==> config.mk <==
export PLATFORM = ihp-sg13g2
export DESIGN_NAME = fetch_stage
export DESIGN_NICKNAME = d
export VERILOG_FILES = /design/src/rtl/fetch_stage.sv
export SDC_FILE = /design/constraint.sdc
export NUM_CORES = 1
export LEC_CHECK = 0
export BUFFER_PORTS_ARGS = -buffer_cell sg13g2_buf_4
export CAP_MARGIN = 20
export CORE_ASPECT_RATIO = 1.5
export CORE_MARGIN = 30
export CORE_UTILIZATION = 49
export DETAILED_ROUTE_END_ITERATION = 10
export GPL_ROUTABILITY_DRIVEN = 1
export PLACE_DENSITY = 0.82
export SKIP_LAST_GASP = 1
export SLEW_MARGIN = 15
export SYNTH_ARGS = -nofsm -noshare
export SYNTH_HDL_FRONTEND = slang
export SYNTH_SLANG_ARGS = --single-unit
==> constraint.sdc <==
create_clock -name clk -period 1.6 [get_ports clk]
set_input_delay 0.24 -clock clk [delete_from_list [all_inputs] [get_ports clk]]
set_output_delay 0.24 -clock clk [all_outputs]
set_load 0.02 [all_outputs]
==> src/rtl/fetch_stage.sv <==
// Instruction-fetch stage: PC register, redirect/stall handling and the IF/ID
// slot that holds the fetched instruction steady across hazard stalls.
module fetch_stage #(
  parameter logic [31:0] RESET_PC = 32'h0000_0000
) (
  input  logic        clk,
  input  logic        rst_n,
  input  logic        stall,
  input  logic        is_branch,
  input  logic [31:0] branch_target,
  output logic [31:0] imem_addr,
  output logic        imem_en,
  input  logic [31:0] imem_rdata,
  output logic [31:0] id_pc,
  output logic [31:0] id_pc4,
  output logic [31:0] id_inst,
  output logic        id_valid,
  output logic        flush_id
);

  logic [31:0] pc_q;
  logic [31:0] pc_next;
  logic [31:0] hold_inst_q;
  logic        started_q;
  logic        valid_q;
  logic        stall_dly_q;

  always_comb begin
    pc_next = pc_q + 32'd4;
    if (is_branch) begin
      pc_next = {branch_target[31:2], 2'b00};
    end else if (stall || !started_q) begin
      pc_next = pc_q;
    end
  end

  assign imem_addr = pc_next;
  assign imem_en   = is_branch | ~stall;

  always_ff @(posedge clk or negedge rst_n) begin
    if (!rst_n) begin
      pc_q        <= RESET_PC;
      started_q   <= 1'b0;
      valid_q     <= 1'b0;
      stall_dly_q <= 1'b0;
      hold_inst_q <= '0;
    end else begin
      pc_q        <= pc_next;
      started_q   <= 1'b1;
      // The first edge out of reset already latches mem[RESET_PC], so the
      // slot it produces is a real instruction; valid stays set from then on.
      valid_q     <= 1'b1;
      stall_dly_q <= stall & ~is_branch;
      if (stall && !stall_dly_q && !is_branch) begin
        hold_inst_q <= imem_rdata;
      end
    end
  end

  assign id_inst  = stall_dly_q ? hold_inst_q : imem_rdata;
  assign id_pc    = pc_q;
  assign id_pc4   = pc_q + 32'd4;
  assign id_valid = valid_q & ~is_branch;
  assign flush_id = is_branch;

endmodule

==> results of run 1 <==
-- synthesized netlist by cell type (all sizes together) --
cell | n | area (um^2)
nand2b | 1 | 9.07
or2 | 2 | 18.1
nand4 | 10 | 109
or3 | 1 | 12.7
nand3b | 1 | 12.7
nand3 | 15 | 136
nor3 | 7 | 70.8
nand2 | 43 | 312
mux2 | 65 | 1180
inv | 7 | 38.1
nor2 | 20 | 145
buf | 37 | 314
xnor2 | 38 | 552
xor2 | 20 | 290
or4 | 1 | 14.5
and2 | 2 | 18.1
dfrbpq | 66 | 3230
and4 | 5 | 72.6
tiehi | 1 | 7.26
nor2b | 5 | 45.4
o21ai | 28 | 254
a21oi | 1 | 9.07
and3 | 2 | 25.4
nor4 | 8 | 109
-- worst paths after layout --
kind | slack (ns) | startpoint | cells after the start | end
worst max-delay path | -0.34 | id_pc[5] | 8 | imem_addr[20]
worst min-delay path | 0.13 | stall | 2 | stall_dly_q
worst max register to register | -0.16 | id_pc[4] | 17 | id_pc[11]
worst min register to register | 0.32 | id_pc[0] | 1 | id_pc[0]
max in group asynchronous | 0.93 | rst_n | 3 | hold_inst_q[0]
min in group asynchronous | 0.15 | rst_n | 1 | id_pc[20]
-- where the power goes --
part | internal, W | total, W | switching, W
clock network | 0.00152 | 0.00214 | 0.000625
logic | 0.000610 | 0.00118 | 0.000574
registers | 0.00247 | 0.00257 | 0.0000921
-- flip-flops by register name, summed over array words and instances (netlist names) --
signal       count
valid_q          1
hold_inst_q     32
stall_dly_q      1
id_pc           32
-- cell usage in the layout (no fill, tap or decap), drive strengths merged --
cell and instances:
a21oi 1, and2 2, and3 2, and4 5
buf 351, dfrbpq 66, inv 21, mux2 65
nand2 43, nand2b 1, nand3 15, nand3b 1
nand4 10, nor2 20, nor2b 5, nor3 7
nor4 8, o21ai 28, or2 2, or3 1
or4 1, tiehi 1, xnor2 38, xor2 20
-- routing by layer --
layer | GRT usage | vias up
Metal5 | 0 | -
Metal4 | 0.00126 | 4
Metal3 | 0.140 | 214
Metal2 | 0.240 | 2061
Metal1 | - | 2009
-- cell type report --
cell class / instances / area, um^2
Fill cell: 435 / 2090
Inverter: 7 / 38.1
Timing Repair Buffer: 334 / 4130
Multi-Input combinational cell: 275 / 3580
Sequential cell: 66 / 3260
Tie cell: 1 / 7.26
Clock buffer: 17 / 749
Clock inverter: 14 / 76.2
-- per-stage QoR --
step / instances / TNS [ns] / worst slack (ns) / hold slack [ns] / util
2_1_floorplan: 386 / 0 / 0.0189 / 0.299 / -
3_3_place_gp: 609 / 0 / 0.0196 / 0.299 / 0.718
3_5_place_dp: 609 / -0.00673 / -0.00673 / 0.304 / 0.718
4_1_cts: 689 / -5.29 / -0.207 / 0.122 / 0.819
5_1_grt: 714 / -11.41 / -0.401 / 0.122 / 0.850
6_report: 714 / -7.47 / -0.339 / 0.130 / 0.850
-- logic make-up (layout without fill, tap and decap cells) --
| group | Yosys count | after routing |
|---|---|---|
| AND/OR/NAND/NOR | 123 | 123 |
| AO/OA/AOI/OAI | 29 | 29 |
| flip-flops | 66 | 66 |
| other | 1 | 1 |
| XOR/XNOR | 58 | 58 |
| multiplexers | 65 | 65 |
| buffers and inverters | 44 | 372 |
-- timing repair --
action,CTS,global route
setup buffers,50,35
pin swaps,40,41
endpoints found under the hold margin,0,0
gates cloned,0,0
setup endpoints to repair,43,54
resized for setup,45,38
-- critical path: cells and delay by family, from the launching register on --
family / cells / cell delay, ns
buffers and inverters: 3 / 0.39
AND/OR/NAND/NOR: 3 / 0.53
flip-flops: 1 / 0.19
XOR/XNOR: 1 / 0.12
AO/OA/AOI/OAI: 1 / 0.17
==> impl_metrics.yaml, run 1 <==
floorplan:
  die-area_um2: 32500
  die_w_um: 158
  rows: 38
  core_area_um2: 13900
  ios: 199
  start_util: 0.502
  num_tap_cells: 0
  die_h_um: 206
global_routing:
  first_global_vias: 4089
  grt_use_total: 0.0926
  grt-ovfl-total: 0
  grt_max_degree: 17
  grt_pass1_wl_mm: 31.9
  antenna_found_initial: 0
clock_network:
  clk_pin_slew_worst_paths_ns: 0.03
  clock-sinks: 66
  clk_latency_ns: 0.29
  ctsRootBufferMaster: "buf_8"
  numCtsBuffers: 17
  cts_tree: "built"
  ctsHoldBuffers: 0
  clk_path_buf_depth: 2
  htree_levels: 4
sta:
  fin_crit_sh: 1.21
  timing.final.ws_setup_ns: -0.339
  hold_viol: 0
  max_freq_mhz: 516
  finalMaxSlewViolations: 0
  setup_viol_count_final: 44
  clock_skew_ns: 0.00701
  drv_fanout: 1
  slew_headroom: 0.899
  tightestPinTransition_ns: 0.252
  period_needed_ns: 1.94
  rsz0062_at_grt: "true"
flow_run:
  maxCapViolations: 0
drt:
  dr_wl_metal4_mm: 1.30
  routed_wl_mm: 24.4
  routedWlPerCell_um: 34.1
  drt_iter0_drc: 296
  metal2_length_mm: 12.9
  via_per_inst: 6.01
  drtPass1Iterations: 5
  ant_nets: 0
  drc: 0
  routed.top_layer: "Metal5"
  metal3_length_mm: 10.1
  routed-via-count: 4288
yosys:
  synth_compound_area_frac: 0.0377
  syn-cell-area_um2: 6990
  synth_area_per_cell_um2: 18.1
  postSynthCellCount: 386
  synth-seq-cells: 66
  synth_comb_area_leader: "multiplexers"
  ys_seq_area_frac: 0.463
  synth_xor_area_frac: 0.120
  synth.distinct_cells: 28
  muxShareOfSynthArea: 0.169
  synth-simple-area-share: 0.159
  yosysWarnings: 1
  synthesis.nets: 454
setup_path:
  critical_path_class: "reg -> out"
  cp_max_fo: 8
  crit_path_frequent_cell: "buf_4"
  slowest_stage: "and4_2"
  crit_path_end_kind: "output pin"
  cp-start-kind: "register"
  crit_arrival_ns: 1.70
  critPathRequiredTime_ns: 1.36
  path_cells: "and4_2 > nand4_1 > buf_4 > buf_1 > nor4_2 > xnor2_1 > o21ai_1 > buf_4"
  critPathMaxStageDelay_ns: 0.21
finish:
  drive_gt1_frac: 0.419
  fin_area_um2: 11800
  n_antenna_cell: 0
  fin_nets: 770
  synthToLayoutAreaGrowth_pct: 69.5
placed_design:
  io_buffers: 196
  dp_hpwl_mm: 17.7
  routabilityCongestion: 0.598
  postPlaceCellArea_um2: 10000
power_and_ir_drop:
  p_per_area_nw_per_um2: 498
  ir_worst_vdd_v: 0.0137
  p_total_w: 0.00589
  p_leak_nw: 272
status:
  violations: "max-fanout violations, negative setup slack"
  status: "finished, violations left"
hold_path:
  min_path_type: "in -> reg"
Power figures use the tool's default switching activity.
==> run 2, diff against run 1 <==
Settings changed: CORE_MARGIN 30 to 25.
==> impl_metrics.yaml, run 2 (same netlist as run 1, synthesis figures left out) <==
setup_path:
  path_cells: "buf_1 > nand4_1 > buf_4 > nor4_2 > buf_2 > nand4_1 > xor2_1 > o21ai_1 > buf_4"
  slowest_stage: "dfrbpq_2"
  critical_path_class: "reg -> out"
  crit_arrival_ns: 1.67
  critPathMaxStageDelay_ns: 0.19
  critPathRequiredTime_ns: 1.36
  crit_path_end_kind: "output pin"
  cp_max_fo: 5
  cp_top_family: "buffers and inverters"
  worst-path-buf-inv: 4
  cp-start-kind: "register"
clock_network:
  clk_latency_ns: 0.29
  numCtsBuffers: 17
  cts_tree: "built"
  ctsRootBufferMaster: "buf_8"
  clk_path_buf_depth: 2
  clock-sinks: 66
  htree_levels: 4
  clk_pin_slew_worst_paths_ns: 0.03
sta:
  holdWs_ns: 0.127
  tns_ns: -7.89
  finalMaxSlewViolations: 0
  setup_viol_count_final: 42
  clock_skew_ns: 0.00305
  tightestPinTransition_ns: 0.229
  slew_headroom: 0.909
  period_needed_ns: 1.91
  drv_fanout: 1
  timing.final.ws_setup_ns: -0.309
  hold_viol: 0
  fin_crit_sh: 1.19
  max_freq_mhz: 524
  rsz0062_at_grt: "true"
placed_design:
  postPlaceCellArea_um2: 10100
  routabilityCongestion: 0.590
  post-place-ws_ns: -0.0112
  dp_hpwl_mm: 17.2
  io_buffers: 196
finish:
  fin_area_um2: 11700
  post-route-util: 0.844
  final_common_cell: "buf_4"
  fillCellCount: 439
  drive_gt1_frac: 0.413
  n_antenna_cell: 0
  synthToLayoutAreaGrowth_pct: 68.1
  final_cell_mix: "199 x buf_4, 100 x buf_1, 65 x mux2_1"
  fin_nets: 770
global_routing:
  grt_use_total: 0.102
  grt_pass1_wl_mm: 31.6
  grt_max_degree: 17
  grt-ovfl-total: 0
  antenna_found_initial: 0
  first_global_vias: 4023
drt:
  via_per_inst: 5.70
  routed_wl_mm: 23.0
  drc: 0
  ant_nets: 0
  routedWlPerCell_um: 32.3
  drtPass1Iterations: 4
  routed-via-count: 4072
  drt_iter0_drc: 341
power_and_ir_drop:
  p_leak_nw: 274
  switching_share: 0.218
  intPower_w: 0.00460
  combPwrFrac: 0.199
  power.switching_w: 0.00128
  p_seq_frac: 0.435
  p_per_area_nw_per_um2: 501
  ir_worst_vdd_v: 0.0117
  clkPwrFrac: 0.366
floorplan:
  ios: 199
  die_w_um: 148
  die_h_um: 196
  die-area_um2: 28900
  rows: 38
  num_tap_cells: 0
  core_area_um2: 13900
  start_util: 0.502
hold_path:
  min_path_type: "in -> reg"
status:
  status: "finished, violations left"
  violations: "max-fanout violations, negative setup slack"
flow_run:
  maxCapViolations: 0
==> run 2: area by class of cell <==
cell class	count	area (um^2)	area share
Clock inverter	14	76.2	0.00649
Inverter	7	38.1	0.00324
Multi-Input combinational cell	275	3550	0.302
Timing Repair Buffer	334	4080	0.347
Sequential cell	66	3250	0.277
Tie cell	1	7.26	0.000618
Clock buffer	17	749	0.0638
==> run 2: worst register-to-register path, stage delays in order, from the launching register on <==
cell and delay (ns):
dfrbpq_1 0.21, nand4_1 0.17, buf_2 0.13, nor4_2 0.21, buf_2 0.15, nand3_1 0.09
xnor2_1 0.13, o21ai_1 0.15, buf_1 0.11, buf_1 0.08
==> run 2: power groups by stage <==
stage | Sequential, W | Clock, W | Combinational [W]
finish | 0.00256 | 0.00215 | 0.00117
global route | 0.00257 | 0.00225 | 0.00125
CTS | 0.00255 | 0.00217 | 0.00116
detailed placement | 0.00256 | 0 | 0.00111
global placement | 0.00255 | 0 | 0.00110
floorplan | 0.00259 | 0 | 0.000479
==> run 2: final timing paths <==
check	start	endpoint	slack, ns	cells past startpoint
max	id_pc[5]	imem_addr[29]	-0.31	9
min	is_branch	stall_dly_q	0.13	2
max reg2reg	id_pc[17]	id_pc[28]	0.07	9
min reg2reg	hold_inst_q[14]	hold_inst_q[14]	0.32	1
max in group asynchronous	rst_n	hold_inst_q[14]	0.94	3
min in group asynchronous	rst_n	id_pc[8]	0.14	1
==> run 2: metrics by stage <==
step                      power, W  cells
after floorplan            0.00307    386
after global placement     0.00365    620
after detailed placement   0.00368    620
after CTS                  0.00588    700
after global routing       0.00607    714
final                      0.00589    714
==> run 2: layer usage <==
metal,vias up,global-route usage,wire (um)
Metal4,0,0.00768,1120
Metal5,-,0,0
Metal1,2013,-,-
Metal2,1935,0.262,12300
Metal3,124,0.151,9600
==> run 2: timing repair <==
action / 4_1_cts / 5_1_grt
endpoints found under the setup margin: 43 / 51
pin swaps: 32 / 36
resized for setup: 35 / 42
hold buffers: 0 / 0
setup buffers: 50 / 32
==> run 3, diff against run 2 <==
Settings changed: PLACE_DENSITY 0.82 to 0.81, TNS_END_PERCENT set to 30.
==> impl_metrics.yaml, run 3 (same netlist as run 1, synthesis figures left out) <==
setup_path:
  crit_arrival_ns: 1.62
  r2r_slack_ns: 0.22
  critPathRequiredTime_ns: 1.36
  critical_path_class: "reg -> out"
  cp_max_fo: 5
  slowest_stage: "dfrbpq_2"
  crit_path_end_kind: "output pin"
  critPathMaxStageDelay_ns: 0.20
  cp-start-kind: "register"
  path_cells: "nand4_1 > buf_2 > nor4_2 > buf_1 > nand3_1 > xnor2_1 > o21ai_1 > buf_4"
sta:
  drv_fanout: 1
  max_freq_mhz: 537
  setup_viol_count_final: 42
  rsz0062_at_grt: "true"
  fin_crit_sh: 1.16
  tightestPinTransition_ns: 0.314
  hold_viol: 0
  clock_skew_ns: 0.00513
  period_needed_ns: 1.86
  finalMaxSlewViolations: 0
  timing.final.ws_setup_ns: -0.264
  slew_headroom: 0.875
floorplan:
  ios: 199
  rows: 38
  die-area_um2: 28900
  core_area_um2: 13900
  num_tap_cells: 0
  start_util: 0.502
  die_h_um: 196
  die_w_um: 148
clock_network:
  htree_levels: 4
  clk_path_buf_depth: 2
  clock-sinks: 66
  clk_latency_ns: 0.29
  numCtsBuffers: 17
  ctsHoldBuffers: 0
  cts_tree: "built"
  ctsRootBufferMaster: "buf_8"
  clk_pin_slew_worst_paths_ns: 0.03
placed_design:
  postPlaceCellArea_um2: 10000
  dp_hpwl_mm: 16.6
  routabilityCongestion: 0.595
  io_buffers: 196
drt:
  drc: 0
  via_per_inst: 5.77
  routed_wl_mm: 22.0
  routedWlPerCell_um: 32.4
  drtPass1Iterations: 4
  drt_iter0_drc: 216
  ant_nets: 0
  routed-via-count: 3914
status:
  violations: "max-fanout violations, negative setup slack"
  status: "finished, violations left"
global_routing:
  first_global_vias: 3913
  antenna_found_initial: 0
  grt_max_degree: 17
  grt-ovfl-total: 0
  grt_pass1_wl_mm: 31.4
  grt_use_total: 0.102
finish:
  final_cell_mix: "200 x buf_4, 81 x buf_1, 65 x mux2_1"
  fin_nets: 734
  synthToLayoutAreaGrowth_pct: 62.5
  fin_area_um2: 11400
  final_common_cell: "buf_4"
  n_antenna_cell: 0
  post-route-util: 0.815
  drive_gt1_frac: 0.392
power_and_ir_drop:
  p_leak_nw: 283
  p_per_area_nw_per_um2: 516
  ir_worst_vdd_v: 0.0106
hold_path:
  min_path_type: "in -> reg"
flow_run:
  maxCapViolations: 0
## run 3: final cells by class
class,count,area [um^2]
clock buffers,17,749
clock inverters,14,76.2
fillers,515,2570
inverters,7,38.1
multi-input cells,275,3510
flip-flops and latches,66,3250
tie cells,1,7.26
repair buffers,298,3720
## run 3: metrics by stage
step,power (W),setup TNS [ns],hold WS [ns],std cells,setup WS [ns]
finish,0.00585,-6.92,0.119,678,-0.264
global placement,0.00365,0,0.298,613,0.0305
CTS,0.00587,-5.73,0.103,671,-0.201
global route,0.00605,-11.61,0.101,678,-0.372
detailed placement,0.00367,0,0.301,613,0.00818
floorplan,0.00307,0,0.299,386,0.0189
## run 3: final timing paths
check	start	endpoint	depth (start not counted)
worst min-delay path	is_branch	stall_dly_q	2
min in group asynchronous	rst_n	id_pc[19]	1
worst max-delay path	id_pc[14]	imem_addr[28]	8
worst max register to register	id_pc[14]	id_pc[25]	8
max in group asynchronous	rst_n	id_pc[2]	3
worst min register to register	id_pc[1]	id_pc[1]	1
## run 3: timing repair
item	4_1_cts	5_1_grt
setup buffers	27	9
pin swaps	30	24
endpoints found under the setup margin	43	47
resized for setup	33	11
## run 3: per-layer routing
metal / GRT usage / routed length (um) / up-vias
Metal1: - / - / 1943
Metal2: 0.263 / 11600 / 1850
Metal3: 0.149 / 9220 / 121
Metal4: 0.00815 / 1150 / 0
Metal5: 0 / 0 / -
## run 3: worst max-delay path: cells and delay by family (launching register included)
family | cells | cell delay (ns)
XOR/XNOR | 1 | 0.13
AO/OA/AOI/OAI | 1 | 0.12
AND/OR/NAND/NOR | 3 | 0.47
flip-flops | 1 | 0.20
buffers and inverters | 3 | 0.40
## run 3: power by group
part           total (W)  internal [W]  switching [W]
logic            0.00114      0.000590       0.000546
registers        0.00257       0.00247      0.0000939
clock network    0.00215       0.00152       0.000632
